The PDK used here is IHP SG13G2 with a modified .lib file: the timing, capacitance and power values were changed, while the .lef, .gds and wire RC files are unchanged. All results below are for the modified .lib, and differ from what the original PDK gives.

===== src/rtl/vga_timing_pkg.sv =====
// rtl/vga_timing_pkg.sv - shared 1024x768 timing constants for the VGA horizontal and vertical stages
package vga_timing_pkg;

    localparam int   H_COUNTER_SIZE_DEF = 11;
    localparam int   V_COUNTER_SIZE_DEF = 10;
    localparam int   H_LAST_DEF         = 1327;
    localparam int   H_VISIBLE_DEF      = 1024;
    localparam int   V_LAST_DEF         = 805;
    localparam int   V_SYNC_LINES_DEF   = 6;
    localparam int   V_ACTIVE_START_DEF = 35;
    localparam int   V_VISIBLE_DEF      = 768;
    localparam logic V_SYNC_ACTIVE_DEF  = 1'b0;

endpackage


===== src/rtl/vga_line_counter.sv =====
// rtl/vga_line_counter.sv - frame line counter with wrap at LAST and a look-ahead next-value output
module vga_line_counter #(
    parameter int WIDTH = 10,
    parameter int LAST  = 805
) (
    input  logic             i_clk,
    input  logic             i_rst_n,
    input  logic             i_advance,
    output logic [WIDTH-1:0] o_count,
    output logic [WIDTH-1:0] o_next,
    output logic             o_wrap
);

    localparam logic [WIDTH-1:0] LP_LAST = WIDTH'(LAST);

    logic [WIDTH-1:0] r_count;
    logic             w_at_last;

    assign w_at_last = (r_count == LP_LAST);
    assign o_wrap    = i_advance && w_at_last;
    assign o_next    = !i_advance ? r_count
                     : (w_at_last ? '0 : r_count + 1'b1);
    assign o_count   = r_count;

    // Resetting to LAST makes the first advance after reset open a fresh frame at line 0.
    always_ff @(posedge i_clk or negedge i_rst_n) begin
        if (!i_rst_n) begin
            r_count <= LP_LAST;
        end else begin
            r_count <= o_next;
        end
    end

endmodule


===== src/rtl/vga_v_timing_generator.sv =====
// rtl/vga_v_timing_generator.sv - vertical VGA timing: line count, v_sync, display enable, frame pulse, error flag
module vga_v_timing_generator
    import vga_timing_pkg::*;
#(
    parameter int   H_COUNTER_SIZE = H_COUNTER_SIZE_DEF,
    parameter int   V_COUNTER_SIZE = V_COUNTER_SIZE_DEF,
    parameter int   H_LAST         = H_LAST_DEF,
    parameter int   H_VISIBLE      = H_VISIBLE_DEF,
    parameter int   V_LAST         = V_LAST_DEF,
    parameter int   V_SYNC_LINES   = V_SYNC_LINES_DEF,
    parameter int   V_ACTIVE_START = V_ACTIVE_START_DEF,
    parameter int   V_VISIBLE      = V_VISIBLE_DEF,
    parameter logic V_SYNC_ACTIVE  = V_SYNC_ACTIVE_DEF
) (
    input  logic                      control_clock,
    input  logic                      reset_n,
    input  logic [H_COUNTER_SIZE-1:0] h_counter,
    output logic                      v_sync,
    output logic [V_COUNTER_SIZE-1:0] v_counter,
    output logic                      video_on,
    output logic                      frame_start,
    output logic                      timing_error
);

    localparam logic [H_COUNTER_SIZE-1:0] LP_H_LAST     = H_COUNTER_SIZE'(H_LAST);
    localparam logic [H_COUNTER_SIZE-1:0] LP_H_VISIBLE  = H_COUNTER_SIZE'(H_VISIBLE);
    localparam logic [V_COUNTER_SIZE-1:0] LP_SYNC_LINES = V_COUNTER_SIZE'(V_SYNC_LINES);
    localparam logic [V_COUNTER_SIZE-1:0] LP_ACT_FIRST  = V_COUNTER_SIZE'(V_ACTIVE_START);
    localparam logic [V_COUNTER_SIZE-1:0] LP_ACT_LAST   = V_COUNTER_SIZE'(V_ACTIVE_START + V_VISIBLE - 1);

    logic                      r_h_last_q;
    logic                      r_v_sync;
    logic                      r_video_on;
    logic                      r_frame_start;
    logic                      r_timing_error;

    logic                      w_at_h_last;
    logic                      w_h_over;
    logic                      w_advance;
    logic                      w_h_visible;
    logic                      w_v_visible;
    logic                      w_wrap;
    logic [V_COUNTER_SIZE-1:0] w_v_count;
    logic [V_COUNTER_SIZE-1:0] w_v_next;

    // A held H_LAST must count as one line end, so only the first cycle at H_LAST advances.
    assign w_at_h_last = (h_counter == LP_H_LAST);
    assign w_h_over    = (h_counter > LP_H_LAST);
    assign w_advance   = w_at_h_last && !r_h_last_q;

    assign w_h_visible = (h_counter < LP_H_VISIBLE);
    assign w_v_visible = (w_v_count >= LP_ACT_FIRST) && (w_v_count <= LP_ACT_LAST);

    vga_line_counter #(
        .WIDTH (V_COUNTER_SIZE),
        .LAST  (V_LAST)
    ) u_line_counter (
        .i_clk     (control_clock),
        .i_rst_n   (reset_n),
        .i_advance (w_advance),
        .o_count   (w_v_count),
        .o_next    (w_v_next),
        .o_wrap    (w_wrap)
    );

    // v_sync is decoded from the upcoming line so it switches on the same edge as v_counter.
    always_ff @(posedge control_clock or negedge reset_n) begin
        if (!reset_n) begin
            r_h_last_q     <= 1'b0;
            r_v_sync       <= ~V_SYNC_ACTIVE;
            r_video_on     <= 1'b0;
            r_frame_start  <= 1'b0;
            r_timing_error <= 1'b0;
        end else begin
            r_h_last_q     <= w_at_h_last;
            r_v_sync       <= (w_v_next < LP_SYNC_LINES) ? V_SYNC_ACTIVE : ~V_SYNC_ACTIVE;
            r_video_on     <= w_h_visible && w_v_visible;
            r_frame_start  <= w_wrap;
            r_timing_error <= r_timing_error | w_h_over;
        end
    end

    assign v_sync       = r_v_sync;
    assign v_counter    = w_v_count;
    assign video_on     = r_video_on;
    assign frame_start  = r_frame_start;
    assign timing_error = r_timing_error;

endmodule


===== config.mk =====
export PLATFORM = ihp-sg13g2
export DESIGN_NAME = vga_v_timing_generator
export DESIGN_NICKNAME = d
export VERILOG_FILES = /design/src/rtl/vga_timing_pkg.sv /design/src/rtl/vga_line_counter.sv /design/src/rtl/vga_v_timing_generator.sv
export SDC_FILE = /design/constraint.sdc
export NUM_CORES = 1
export LEC_CHECK = 0
export BUFFER_PORTS_ARGS = -buffer_cell sg13g2_buf_2
export CORE_AREA = 22 22 85 88
export DETAILED_ROUTE_END_ITERATION = 6
export DIE_AREA = 0 0 107 110
export GPL_ROUTABILITY_DRIVEN = 0
export GPL_TIMING_DRIVEN = 0
export LIB_FILES = /design/modified/sg13g2_stdcell_typ_1p20V_25C.lib
export MAX_ROUTING_LAYER = Metal4
export PLACE_DENSITY = 0.67
export SYNTH_ARGS = -nofsm -noshare
export SYNTH_HDL_FRONTEND = slang
export SYNTH_SLANG_ARGS = --single-unit

===== constraint.sdc =====
create_clock -name control_clock -period 2.1 [get_ports control_clock]
set_input_delay 0.63 -clock control_clock [delete_from_list [all_inputs] [get_ports control_clock]]
set_output_delay 0.63 -clock control_clock [all_outputs]
set_load 0.05 [all_outputs]

===== ihp-sg13g2_excerpts/config.mk =====
# From ihp-sg13g2/config.mk (excerpt)
# A value set with ?= is a default, which the design's own settings replace.
export DONT_USE_CELLS += \
sg13g2_lgcp_1 \
sg13g2_sighold \
sg13g2_slgcp_1 \
sg13g2_dfrbp_2
export IO_PLACER_V ?= Metal2
export IO_PLACER_H ?= Metal3
export MIN_ROUTING_LAYER    ?= Metal2
export MAX_ROUTING_LAYER    ?= Metal5

===== ihp-sg13g2_excerpts/tech.lef =====
# From ihp-sg13g2/lef/sg13g2_tech.lef (excerpt)
LAYER Metal2
  TYPE ROUTING ;
  DIRECTION VERTICAL ;
  PITCH 0.48 ;
  WIDTH 0.20 ;
END Metal2
LAYER Metal3
  TYPE ROUTING ;
  DIRECTION HORIZONTAL ;
  PITCH 0.42 ;
  WIDTH 0.20 ;
END Metal3
LAYER Metal4
  TYPE ROUTING ;
  DIRECTION VERTICAL ;
  PITCH 0.48 ;
  WIDTH 0.20 ;
END Metal4
LAYER Metal5
  TYPE ROUTING ;
  DIRECTION HORIZONTAL ;
  PITCH 0.42 ;
  WIDTH 0.20 ;
END Metal5
# From ihp-sg13g2/lef/sg13g2_stdcell.lef (excerpt)
SITE CoreSite
  CLASS CORE ;
  SIZE 0.48 BY 3.78 ;
END CoreSite

===== ihp-sg13g2_excerpts/setRC.tcl =====
# From ihp-sg13g2/setRC.tcl (excerpt)
# Resistance in kohm and capacitance in pF, per um of wire. Final timing uses extracted values instead.
set_layer_rc -layer Metal2 -resistance 2.53519E-03 -capacitance 1.69121E-04
set_layer_rc -layer Metal3 -resistance 1.54329E-03 -capacitance 1.82832E-04
set_layer_rc -layer Metal4 -resistance 6.31424E-04 -capacitance 1.66454E-04
set_layer_rc -layer Metal5 -resistance 6.84051E-04 -capacitance 8.57431E-05
set_wire_rc -signal -resistance 2.07259E-03 -capacitance 1.73072E-04
set_wire_rc -clock -resistance 2.48603E-03 -capacitance 1.44812E-04

===== ihp-sg13g2_excerpts/modified/cells.lib =====
/* modified .lib: these are not the original PDK's values */
/* An excerpt, not the whole library; the values are the modified ones that the flow read. It holds,
   for a selection of cell families, the type with the most instances after synthesis (run 1). Some
   cells of the worst setup path after synthesis (run 1) are included. Some of that path's arcs have
   their delay table, with only the index points near the path's slews and loads. Where several
   tables fit an arc's edges, the slowest sets its delay; tables that set no delay on this path are
   left out. Further tables are examples, with their first few index points only. Everything else is
   left out. */
/* /design/modified/sg13g2_stdcell_typ_1p20V_25C.lib (modified) */
library (sg13g2_stdcell_typ_1p20V_25C) {
  delay_model : table_lookup;
  capacitive_load_unit (1,pf);
  leakage_power_unit : "1pW";
  time_unit : "1ns";
  voltage_unit : "1V";
  nom_voltage : 1.2;
  power_lut_template (POWER_7x7ds1) {
    variable_1 : input_transition_time;
    variable_2 : total_output_net_capacitance;
  }
  lu_table_template (TIMING_DELAY_7x7ds1) {
    variable_1 : input_net_transition;
    variable_2 : total_output_net_capacitance;
  }
  power_lut_template (passive_POWER_7x1ds1) {
    variable_1 : input_transition_time;
  }
  cell (sg13g2_a21oi_1) {
    area : 9.072;
    cell_leakage_power : 148.82;
    pin (Y) {
      direction : "output";
      function : "!((A1*A2)+B1)";
      timing () {
        related_pin : "A1";
        timing_sense : negative_unate;
        timing_type : combinational;
        cell_rise (TIMING_DELAY_7x7ds1) {
          index_1 ("0.0186, 0.0966");
          index_2 ("0.001, 0.0234, 0.039");
          values ( \
            "0.0675507, 0.257332, 0.38698", \
            "0.104613, 0.304073, 0.434331" \
          );
        }
      }
    }
    pin (A1) {
      direction : "input";
      capacitance : 0.00310434;
    }
    pin (A2) {
      direction : "input";
      capacitance : 0.00314097;
    }
    pin (B1) {
      direction : "input";
      capacitance : 0.00296464;
    }
  }
  cell (sg13g2_and3_1) {
    area : 12.7008;
    cell_leakage_power : 92.3971;
    pin (X) {
      direction : "output";
      function : "(A*B*C)";
      timing () {
        related_pin : "A";
        timing_sense : positive_unate;
        timing_type : combinational;
        cell_rise (TIMING_DELAY_7x7ds1) {
          index_1 ("0.3294, 0.6408, 1.263");
          index_2 ("0.001, 0.0234");
          values ( \
            "0.219498, 0.31786", \
            "0.278026, 0.385578", \
            "0.35715, 0.481966" \
          );
        }
      }
    }
    pin (A) {
      direction : "input";
      capacitance : 0.00291608;
    }
    pin (B) {
      direction : "input";
      capacitance : 0.00289157;
    }
    pin (C) {
      direction : "input";
      capacitance : 0.00290085;
    }
  }
  cell (sg13g2_buf_4) {
    area : 14.5152;
    cell_leakage_power : 273.257;
    pin (X) {
      direction : "output";
      function : "A";
      timing () {
        related_pin : "A";
        timing_sense : positive_unate;
        timing_type : combinational;
        cell_rise (TIMING_DELAY_7x7ds1) {
          index_1 ("0.0186, 0.0966, 0.174");
          index_2 ("0.001, 0.0936, 0.156");
          values ( \
            "0.114089, 0.23582, 0.306695", \
            "0.181225, 0.30486, 0.375367", \
            "0.228731, 0.356348, 0.426582" \
          );
        }
      }
    }
    pin (A) {
      direction : "input";
      capacitance : 0.00422045;
    }
  }
  cell (sg13g2_dfrbpq_1) {
    area : 48.9888;
    cell_leakage_power : 622.83;
    pin (Q) {
      direction : "output";
      function : "IQ";
      timing () {
        related_pin : "CLK";
        timing_sense : non_unate;
        timing_type : rising_edge;
        cell_rise (TIMING_DELAY_7x7ds1) {
          index_1 ("0.0186, 0.0966");
          index_2 ("0.001, 0.0234");
          values ( \
            "0.164128, 0.232634", \
            "0.203577, 0.272687" \
          );
        }
      }
    }
    pin (CLK) {
      direction : "input";
      capacitance : 0.00384986;
      internal_power () {
        rise_power (passive_POWER_7x1ds1) {
          index_1 ("0.0186, 0.0966, 0.174");
          values ( \
            "0.00751182, 0.00724914, 0.00726709" \
          );
        }
      }
    }
    pin (D) {
      direction : "input";
      capacitance : 0.00197327;
    }
    pin (RESET_B) {
      direction : "input";
      capacitance : 0.00707046;
    }
    ff (IQ,IQN) {
      clear : "RESET_B'";
      clocked_on : "CLK";
      next_state : "D";
    }
  }
  cell (sg13g2_inv_1) {
    area : 5.4432;
    cell_leakage_power : 85.6844;
    pin (Y) {
      direction : "output";
      function : "!(A)";
      timing () {
        related_pin : "A";
        timing_sense : negative_unate;
        timing_type : combinational;
        cell_rise (TIMING_DELAY_7x7ds1) {
          index_1 ("0.0186, 0.0966");
          index_2 ("0.001, 0.0234, 0.039");
          values ( \
            "0.034343, 0.141778, 0.213989", \
            "0.0665218, 0.212723, 0.287811" \
          );
        }
      }
    }
    pin (A) {
      direction : "input";
      capacitance : 0.00381371;
    }
  }
  cell (sg13g2_mux2_1) {
    area : 18.144;
    cell_leakage_power : 155.194;
    pin (X) {
      direction : "output";
      function : "(!S*A0)+(S*A1)";
      timing () {
        related_pin : "A0";
        timing_sense : positive_unate;
        timing_type : combinational;
        cell_rise (TIMING_DELAY_7x7ds1) {
          index_1 ("0.0186, 0.0966, 0.174");
          index_2 ("0.001, 0.0234");
          values ( \
            "0.125198, 0.23711", \
            "0.181476, 0.293915", \
            "0.219773, 0.333627" \
          );
        }
      }
    }
    pin (A0) {
      direction : "input";
      capacitance : 0.00314202;
    }
    pin (A1) {
      direction : "input";
      capacitance : 0.00325961;
    }
    pin (S) {
      direction : "input";
      capacitance : 0.00570685;
    }
  }
  cell (sg13g2_nand2_1) {
    area : 7.2576;
    cell_leakage_power : 92.62;
    pin (Y) {
      direction : "output";
      function : "!(A*B)";
      internal_power () {
        related_pin : "B";
        rise_power (POWER_7x7ds1) {
          index_1 ("0.0186, 0.0966");
          index_2 ("0.001, 0.0234");
          values ( \
            "0.00113171, 0.00121731", \
            "0.0010432, 0.00113833" \
          );
        }
      }
    }
    pin (A) {
      direction : "input";
      capacitance : 0.00360741;
    }
    pin (B) {
      direction : "input";
      capacitance : 0.00372265;
    }
  }
  cell (sg13g2_nand4_1) {
    area : 10.8864;
    pin (Y) {
      direction : "output";
      function : "!(A*B*C*D)";
      timing () {
        related_pin : "D";
        timing_sense : negative_unate;
        timing_type : combinational;
        cell_fall (TIMING_DELAY_7x7ds1) {
          index_1 ("0.0186, 0.0966, 0.174");
          index_2 ("0.001, 0.0234");
          values ( \
            "0.111161, 0.349593", \
            "0.145784, 0.38858", \
            "0.16951, 0.420004" \
          );
        }
      }
    }
    pin (A) {
      direction : "input";
      capacitance : 0.00358879;
    }
    pin (B) {
      direction : "input";
      capacitance : 0.00376292;
    }
    pin (C) {
      direction : "input";
      capacitance : 0.00378634;
    }
    pin (D) {
      direction : "input";
      capacitance : 0.00374917;
    }
  }
  cell (sg13g2_nor2_1) {
    area : 7.2576;
    cell_leakage_power : 99.5082;
    pin (Y) {
      direction : "output";
      function : "!(A+B)";
    }
    pin (A) {
      direction : "input";
      capacitance : 0.00301027;
    }
    pin (B) {
      direction : "input";
      capacitance : 0.00288987;
    }
  }
  cell (sg13g2_nor4_2) {
    area : 21.7728;
    pin (Y) {
      direction : "output";
      function : "!(A+B+C+D)";
      timing () {
        related_pin : "C";
        timing_sense : negative_unate;
        timing_type : combinational;
        cell_rise (TIMING_DELAY_7x7ds1) {
          index_1 ("0.0186, 0.0966");
          index_2 ("0.001, 0.0468, 0.078");
          values ( \
            "0.145468, 0.582745, 0.876007", \
            "0.183112, 0.62428, 0.91843" \
          );
        }
      }
    }
    pin (A) {
      direction : "input";
      capacitance : 0.00570129;
    }
    pin (B) {
      direction : "input";
      capacitance : 0.00565999;
    }
    pin (C) {
      direction : "input";
      capacitance : 0.00561534;
    }
    pin (D) {
      direction : "input";
      capacitance : 0.00547863;
    }
  }
  cell (sg13g2_o21ai_1) {
    area : 9.072;
    cell_leakage_power : 113.976;
    pin (Y) {
      direction : "output";
      function : "!((A1+A2)*B1)";
      timing () {
        related_pin : "A1";
        timing_sense : negative_unate;
        timing_type : combinational;
        cell_rise (TIMING_DELAY_7x7ds1) {
          index_1 ("0.0186, 0.0966, 0.174");
          index_2 ("0.001, 0.0234");
          values ( \
            "0.110957, 0.371221", \
            "0.158278, 0.425013", \
            "0.189047, 0.47105" \
          );
        }
      }
    }
    pin (A1) {
      direction : "input";
      capacitance : 0.00374242;
    }
    pin (A2) {
      direction : "input";
      capacitance : 0.00370807;
    }
    pin (B1) {
      direction : "input";
      capacitance : 0.00356269;
    }
  }
  cell (sg13g2_or2_1) {
    area : 9.072;
    cell_leakage_power : 137.874;
    pin (X) {
      direction : "output";
      function : "(A+B)";
      timing () {
        related_pin : "A";
        timing_sense : positive_unate;
        timing_type : combinational;
        cell_fall (TIMING_DELAY_7x7ds1) {
          index_1 ("0.0186, 0.0966, 0.174");
          index_2 ("0.001, 0.0234, 0.039");
          values ( \
            "0.0908737, 0.154228, 0.189536", \
            "0.119646, 0.183807, 0.219146", \
            "0.139743, 0.205553, 0.241163" \
          );
        }
      }
    }
    pin (A) {
      direction : "input";
      capacitance : 0.00271563;
    }
    pin (B) {
      direction : "input";
      capacitance : 0.00252683;
    }
  }
  cell (sg13g2_xnor2_1) {
    area : 14.5152;
    cell_leakage_power : 149.971;
    pin (Y) {
      direction : "output";
      function : "!(A^B)";
      timing () {
        related_pin : "B";
        timing_sense : positive_unate;
        timing_type : combinational;
        when : "A";
        cell_fall (TIMING_DELAY_7x7ds1) {
          index_1 ("0.174, 0.3294");
          index_2 ("0.001, 0.0234");
          values ( \
            "0.215814, 0.379853", \
            "0.26738, 0.435984" \
          );
        }
      }
      internal_power () {
        related_pin : "B";
        rise_power (POWER_7x7ds1) {
          index_1 ("0.0186, 0.0966, 0.174");
          index_2 ("0.001, 0.0234");
          values ( \
            "0.0046137, 0.00459453", \
            "0.00441813, 0.00450957", \
            "0.00442137, 0.00451765" \
          );
        }
      }
    }
    pin (A) {
      direction : "input";
      capacitance : 0.00612775;
    }
    pin (B) {
      direction : "input";
      capacitance : 0.00554626;
    }
  }
}

The following results are with the modified .lib, not the original.
-- Yosys cells after proc, flatten, opt, wreduce, memory -nomap -nowiden
Index checks and enable logic that the tools add are counted.
- output and inout port bits: 14
- logic and storage cells: 23
- flip-flop bits (word level): 15
- bits of input ports: 13
- eq/ne operators: 2
- reduce and logical (&&, ||, !) cells: 5
- order comparisons: 5
- $add $sub $neg: 1
- multiplexer cells: 3
- bitwise logic cells: 1
- operator list (cell ; number):
    $mux 10 ; 2
    $eq 11x11->1 const B ; 1
    $gt 11x11->1 const B ; 1
    $lt 11x11->1 const B ; 1
    $add 10x1->10 const B ; 1
    $eq 10x10->1 const B ; 1
    $ge 10x6->1 const B ; 1
    $le 10x10->1 const B ; 1
    $lt 10x3->1 const B ; 1
    $logic_and 1x1->1 ; 4
    $logic_not 1->1 ; 1
    $mux 1 ; 1
    $or 1x1->1 ; 1

-- Logic depth before layout (Yosys ltp)
Gate-level depths: netlist (run 1).
- word-level depth: 5
- depth in mapped cells: 6
- mapped depth without buffers: 5

-- Hierarchy
A second synthesis (run 1) with hierarchy kept.
- cells, all modules: 81
- area, all modules: 1424.3 sq um
- by module, submodules not included (module ; sequential area each (sq um) ; instances ; area an instance (sq um) ; cells each):
    vga_line_counter ; 489.9 ; 1 ; 939.9 ; 51
    vga_v_timing_generator ; 244.9 ; 1 ; 484.4 ; 30

-- Least setup slack after synthesis (run 1)
No wires, ideal clock.
- path type: input-to-reg
- start: input h_counter[6]
- end: register u_line_counter.r_count[4] (netlist: u_line_counter.o_count[4])
- stages: 5
- path buffers: 0
- data arrival time: 1868 ps
- library setup time: 157 ps
- required time: 1943 ps
- slack: 75 ps
- path through: or2_1 -> nor4_2 -> and3_1 -> nand4_1 -> xnor2_1
- word-level cells in the longest chain between the ends: 3
- RTL lines (item ; RTL line ; RTL):
    start: declaration ; vga_v_timing_generator.sv:17 ; input logic [H_COUNTER_SIZE-1:0] h_counter,
    $eq 11x11->1 ; vga_v_timing_generator.sv:47 ; assign w_at_h_last = (h_counter == LP_H_LAST);
    $logic_and 1x1->1 ; vga_v_timing_generator.sv:49 ; assign w_advance = w_at_h_last && !r_h_last_q;
    $mux 10 ; vga_line_counter.sv:21 ; assign o_next = !i_advance ? r_count
    net u_line_counter.o_next[4] ; vga_line_counter.sv:10 ; output logic [WIDTH-1:0] o_next,
    end signal: assignment ; vga_line_counter.sv:30 ; r_count <= o_next;
    end: declaration ; vga_line_counter.sv:16 ; logic [WIDTH-1:0] r_count;
The timed path passes the listed nets, and every way through them passes these cells.

-- Worst setup path in the final report (run 1)
- start: input h_counter[2]
- end: register r_v_sync (netlist: v_sync)
- word-level cells in the longest chain between the ends: 5
- RTL lines (item ; RTL line ; RTL):
    $eq 11x11->1 ; vga_v_timing_generator.sv:47 ;
    $logic_and 1x1->1 ; vga_v_timing_generator.sv:49 ;
    $mux 10 ; vga_line_counter.sv:21 ;
    $lt 10x3->1 ; vga_v_timing_generator.sv:76 ; r_v_sync <= (w_v_next < LP_SYNC_LINES) ? V_SYNC_ACTIVE : ~V_SYNC_ACTIVE;
    $mux 1 ; vga_v_timing_generator.sv:76 ;
    end signal: assignment ; vga_v_timing_generator.sv:70 ; r_v_sync <= ~V_SYNC_ACTIVE;
    end signal: assignment ; vga_v_timing_generator.sv:76 ;
    end: declaration ; vga_v_timing_generator.sv:32 ; logic r_v_sync;
No other way between the ends.

-- The excerpt's cells in the synthesized netlist (run 1)
- cells by type (cell ; number ; total area (sq um)):
    dfrbpq_1 ; 15 ; 734.8
    inv_1 ; 9 ; 49.0
    nand2_1 ; 8 ; 58.1
    nor2_1 ; 8 ; 58.1
    or2_1 ; 6 ; 54.4
    xnor2_1 ; 5 ; 72.6
    nand4_1 ; 5 ; 54.4
    a21oi_1 ; 5 ; 45.4
    o21ai_1 ; 5 ; 45.4
    and3_1 ; 4 ; 50.8
    nor4_2 ; 1 ; 21.8
    mux2_1 ; 1 ; 18.1
    buf_4 ; 1 ; 14.5
    other types (15) ; 28 ; 297.4
    all cells ; 101 ; 1574.8

-- Slew, load and delay along the worst setup path after synthesis (run 1)
No wires, ideal clock.
- path type: input-to-reg
- input arrival: 0.6300 ns
- arc by arc (cell ; timing arc ; transitions ; slew at the input (ns) ; load capacitance (pF) ; arc delay (ns)):
    or2_1 ; A->X ; fall->fall ; 0.0000 ; 0.0085 ; 0.1051
    nor4_2 ; C->Y ; fall->rise ; 0.0426 ; 0.0272 ; 0.4076
    and3_1 ; A->X ; rise->rise ; 0.4563 ; 0.0136 ; 0.3010
    nand4_1 ; D->Y ; rise->fall ; 0.1010 ; 0.0055 ; 0.1962
    xnor2_1 ; B->Y ; fall->fall ; 0.1901 ; 0.0020 ; 0.2284
- data arrival time: 1.8683 ns
- required time: 1.9430 ns
- slack: 0.0747 ns

The following results are with the modified .lib, not the original.
==> metrics.cfg, run 1 <==
[placement]
place_area_mm2 = 0.001833
dp.cells = 130
place_ws_ps = -344.3
dp_hpwl_um = 2627
io_buffer_count = 26

[sta]
final-setup-viol-count = 0
setup_ws_ps = 196.1
finalClockSkew_ps = 9.013
finalHoldViolations = 0
slew_viol_final = 0
setup-tns-final_ps = 0
whs_ps = 356.1
worstMarginPinSlew_ps = 474.6
slew_headroom_pct = 81.07
rsz0062_at_grt = false
drv_fanout = 0
period_share_pct = 90.66
fmax_mhz = 525.2
min_period_ps = 1904

[final_layout]
nFillCells = 271
multi_input_area_um2 = 787.5
design_area_mm2 = 0.001911
post-route-util_pct = 47.28
nets = 152
diodes = 0
fin_cells = 138
drive_above_1_share_pct = 28.26
seqCellArea_um2 = 734.8
area_delta_synth_final_pct = 21.31

[global_routing]
grt_first_pass_wirelength_um = 5083
antenna_found_initial = 0
globalRouteOverflowTotal = 0
grt.total_usage_pct = 5.786
grt_max_degree = 9
grt_pass1_vias = 775

[floorplan]
die-area_mm2 = 0.01177
die_h_um = 110
rows = 17
nWellTaps = 0
die_x_um = 107
pin_count = 27
initial_core_util_pct = 38.98
fp.coreArea_mm2 = 0.004041

[clock_tree]
cts_inserted_buffers = 5
h-tree-depth = 2
clockBufferDepth = 2
worstSkewPairLatency_ps = 340
cts_tree = built
root_buffer = buf_2
cts.sinks = 15
cts.clk_slew.worst_paths_ps = 90

[drt]
vias_per_cell = 5.964
drt_iter0_markers = 83
via_count = 823
routed_wl_um = 3286
wl_per_cell_um = 23.81
firstDrtPassIters = 4
postRouteAntennaNets = 0
drc = 0

[synthesis]
synth_cell_types = 28
syn_area_mm2 = 0.001575
syn_nets = 114
syn_area_per_cell_um2 = 15.59
synth_cells = 101
ys.flop_type = dfrbpq_1
yosysWarnings = 1
yosysSeqAreaShare_pct = 46.66
synth-seq-cells = 15

[status]
status = finished clean

[setup_path]
crit_type = in -> reg
crit_arrival_ps = 2080
startpoint_type = primary input
cp_max_fo = 8
endpoint_kind = register
required_ps = 2280

[power_and_ir_drop]
powerDensity_mw_per_mm2 = 202.8
ir_worst_vdd_mv = 1.070
p_sw_uw = 88.05
p_total_uw = 387.5
pwr-share-clk_pct = 31.2
switching_share_pct = 22.72
leakage_nw = 169.7
internal-power_uw = 299.3
combPwrFrac_pct = 5.3
seq_power_share_pct = 63.5

[job]
maxCapViolations = 0

[hold_path]
min_path_type = reg -> reg

## final cells by class
cell class	count	area share (%)
Timing Repair Buffer	31	14.34
Inverter	9	2.564
Multi-Input combinational cell	76	41.22
Clock buffer	5	2.374
Sequential cell	15	38.46
Buffer	1	0.7597
Clock inverter	1	0.2849
## timing repair
action	CTS	global route
gates resized for setup	0	1
setup buffers	0	2
setup endpoints to repair	0	4
hold buffers	0	0
## flip-flops by register name, indices dropped and copies added, names as in the netlist
register and count:
u_line_counter.o_count 10, frame_start 1, video_on 1, v_sync 1, timing_error 1, r_h_last_q 1
## cell usage after synthesis, types with 3 or more instances
cell type | count | area, um2
dfrbpq_1 | 15 | 734.8
xnor2_1 | 5 | 72.58
or2_1 | 6 | 54.43
nand2b_1 | 4 | 36.29
o21ai_1 | 5 | 45.36
a21oi_1 | 5 | 45.36
nand3_1 | 7 | 63.50
nand4_1 | 5 | 54.43
inv_1 | 9 | 48.99
and2_1 | 3 | 27.22
and3_1 | 4 | 50.80
nor2_1 | 8 | 58.06
a22oi_1 | 3 | 32.55
nand2_1 | 8 | 58.06
## final timing paths
path / end / slack, ps / from / cells past startpoint
setup / recovery: v_sync / 200 / h_counter[2] / 7
hold / removal: timing_error / 360 / timing_error / 1
setup reg to reg: v_sync / 230 / u_line_counter.o_count[1] / 5
hold reg to reg: timing_error / 360 / timing_error / 1
max in group asynchronous: u_line_counter.o_count[4] / 1030 / reset_n / 2
min in group asynchronous: u_line_counter.o_count[6] / 980 / reset_n / 2
## power groups by stage
stage          logic, mW  clock network [mW]  registers [mW]
5_1_grt           0.0227               0.138           0.246
4_1_cts           0.0206               0.125           0.246
2_1_floorplan    0.00568                   0           0.253
3_5_place_dp      0.0206                   0           0.253
3_3_place_gp      0.0189                   0           0.253
6_report          0.0204               0.121           0.246
## metal layers
layer,wire length (um),vias up,global-route usage (%)
Metal1,-,434,-
Metal2,1889,355,12.01
Metal3,1153,34,5.350
Metal4,243,0,0.1225
Metal5,0,-,-
## critical path: stages
cell and delay, ps:
buf_2 90, nand3_1 140, nor4_2 220, buf_2 280, nand3_1 250, a21o_1 250, a221oi_1 220
## cell families after synthesis
family | after synthesis | share of synthesized area (%)
and+or+nand+nor | 54 | 33.07
DFF | 15 | 46.66
muxes | 1 | 1.152
AOI/OAI and AO/OA | 15 | 9.556
buffers and inverters | 10 | 4.033
xor gates and xnor gates | 6 | 5.530
## placed cells by master, fill, tap and decap left out
| cell | count |
|---|---|
| buf_2 | 32 |
| a221oi_1 | 1 |
| xnor2_1 | 5 |
| xor2_1 | 1 |
| mux2_1 | 1 |
| nand2b_2 | 1 |
| nor2_2 | 1 |
| nor3_1 | 1 |
| nand3_1 | 7 |
| dfrbpq_1 | 15 |
| o21ai_1 | 5 |
| and2_2 | 1 |
| a21o_1 | 1 |
| and3_1 | 4 |
| nor3_2 | 1 |
| nor2_1 | 8 |
| a22oi_1 | 3 |
| nand4_1 | 5 |
| a21oi_1 | 5 |
| buf_4 | 1 |
| buf_1 | 4 |
| nand2_1 | 8 |
| nor2b_1 | 1 |
| and4_1 | 1 |
| nand2b_1 | 4 |
| and2_1 | 3 |
| inv_1 | 10 |
| nor4_2 | 2 |
| or2_1 | 6 |
Note: power is estimated with default switching activity, not from simulation.
==> inputs of run 2 (changes only) <==
--- a/config.mk
+++ b/config.mk
@@ -7,6 +7,7 @@
 export LEC_CHECK = 0
 export BUFFER_PORTS_ARGS = -buffer_cell sg13g2_buf_2
 export CORE_AREA = 22 22 85 88
+export CTS_BUF_LIST = sg13g2_buf_16
 export DETAILED_ROUTE_END_ITERATION = 6
 export DIE_AREA = 0 0 107 110
 export GPL_ROUTABILITY_DRIVEN = 0
The following results are with the modified .lib, not the original.
==> run 2 against run 1 <==
Against the previous run:
- sequential share of layout area decreased by 3.7 points
- clock skew down 5.2 ps
- clock-buffer cell count stayed put
- total power rose by 86%
- sequential power rose by 2%
- worst hold slack lost 18 ps
- flip-flop and latch count did not move
- fmax is 5.9% lower
- via count is 0.36% higher
- highest routed layer unchanged
- critical path depth unchanged
- design area increased by 11%
- setup slack got worse by 120 ps
==> metrics.cfg, run 2 (same netlist as run 1, synthesis figures left out) <==
[setup_path]
critical_path.max_stage_delay_ps = 290
crit_arrival_ps = 2090
path_buf_inv = 2
critPathTopFamily = simple AND/OR/NAND/NOR gates
worst_path_max_delay_cell = buf_2
cp_max_fo = 7
crit_type = in -> reg
required_ps = 2170
endpoint_kind = register
startpoint_type = primary input
crit_chain = buf_2, nand3_1, nor4_2, buf_2, nand3_1, o21ai_1, a221oi_1

[floorplan]
initial_core_util_pct = 38.98
fp.coreArea_mm2 = 0.004041
die-area_mm2 = 0.01177
pin_count = 27
rows = 17
die_h_um = 110
nWellTaps = 0
die_x_um = 107

[sta]
fmax_mhz = 494.4
finalClockSkew_ps = 3.809
worstMarginPinSlew_ps = 467.7
final-setup-viol-count = 0
slew_headroom_pct = 81.35
drv_fanout = 0
min_period_ps = 2023
slew_viol_final = 0
finalHoldViolations = 0
whs_ps = 338.3
period_share_pct = 96.31

[clock_tree]
cts_inserted_buffers = 5
cts.sinks = 15
worstSkewPairLatency_ps = 230
clockBufferDepth = 2
cts.clk_slew.worst_paths_ps = 40
cts_tree = built
root_buffer = buf_16
h-tree-depth = 2

[global_routing]
metal2_usage_pct = 11.89
metal4_usage_pct = 0.1225
grt_max_degree = 9
grt_pass1_vias = 788
grt.total_usage_pct = 5.724
grt_first_pass_wirelength_um = 5148
antenna_found_initial = 0
globalRouteOverflowTotal = 0
grt.busiest_layer = Metal2
use_metal3_pct = 5.287

[power_and_ir_drop]
pwr-share-clk_pct = 62.4
leakage_nw = 161.7
combPwrFrac_pct = 2.9
seq_power_share_pct = 34.7
internal-power_uw = 583.3
p_total_uw = 719.3
ir_worst_vdd_mv = 5.178
powerDensity_mw_per_mm2 = 340.3
switching_share_pct = 18.89
p_sw_uw = 135.8

[placement]
io_buffer_count = 26
dp_hpwl_um = 2627

[drt]
via_count = 826
routed_wl_um = 3328
drc = 0
firstDrtPassIters = 4
postRouteAntennaNets = 0
drt_iter0_markers = 81
vias_per_cell = 5.858
wl_per_cell_um = 23.60

[final_layout]
largest_register_ffs = 10
nets = 155
area_delta_synth_final_pct = 34.22
final_cell_mix = 27 x buf_2, 15 x dfrbpq_1, 10 x inv_1
final_common_cell = buf_2
drive_above_1_share_pct = 28.37
seqCellArea_um2 = 734.8
multi_input_area_um2 = 787.5
diodes = 0
nFillCells = 246

[status]
status = finished clean

[hold_path]
min_path_type = reg -> reg

[job]
maxCapViolations = 0

-- run 2: cell types whose count changed in the layout (fill, tap and decap cells not counted) --
cell / before / now
and3_1: 4 / 3
buf_16: 0 / 5
buf_2: 32 / 27
and3_2: 0 / 1
buf_1: 4 / 7
-- run 2: worst paths after layout --
check                                          startpoint                         to  slack, ps  depth (start not counted)
worst max-delay path                         h_counter[2]                     v_sync         80                          7
worst min-delay path                         timing_error               timing_error        340                          1
worst max register to register  u_line_counter.o_count[1]  u_line_counter.o_count[9]        190                          6
worst min register to register               timing_error               timing_error        340                          1
max in group asynchronous                         reset_n  u_line_counter.o_count[4]        920                          2
min in group asynchronous                         reset_n  u_line_counter.o_count[6]       1090                          2
-- run 2: power groups by stage --
stage	Sequential, mW	Combinational (mW)	Clock (mW)
after floorplan	0.253	0.00568	0
after global placement	0.253	0.0189	0
after detailed placement	0.253	0.0206	0
after CTS	0.250	0.0207	0.455
after global routing	0.250	0.0228	0.467
final	0.250	0.0207	0.449
-- run 2: worst reg2reg max path, delay by kind of cell, from the launching register on --
family,cells,stage delay [ps]
xor gates and xnor gates,1,260
buffers and inverters,1,290
DFF,1,200
and+or+nand+nor,4,1040
-- run 2: area by class of cell --
cell class                      count  area share [%]
Timing Repair Buffer               34           13.99
Clock buffer                        5           10.73
Inverter                            9           2.318
Buffer                              1          0.6867
Sequential cell                    15           34.76
Clock inverter                      1          0.2575
Multi-Input combinational cell     76           37.25
-- run 2: routing by layer --
| metal | routed length [um] | share of wire [%] |
|---|---|---|
| Metal5 | 0 | 0 |
| Metal4 | 95 | 2.9 |
| Metal3 | 1155 | 35 |
| Metal2 | 2077 | 62 |
-- run 2: what timing repair did --
action / CTS / global route
setup buffers: 3 / 2
hold buffers: 0 / 0
pin swaps: 1 / 1
endpoints found under the setup margin: 2 / 4
cloned: 0 / 0
gates resized for setup: 0 / 2
-- run 2: through the flow --
step	worst slack (ps)	instances	util, %	TNS (ps)	cell area (um2)
2_1_floorplan	74.67	101	-	0	1575
3_3_place_gp	-296.5	127	44.81	-1415	1811
3_5_place_dp	-344.3	130	45.35	-1578	1833
4_1_cts	31.85	139	51.68	0	2088
5_1_grt	-2.548	141	52.31	-2.548	2114
6_report	77.48	141	52.31	0	2114
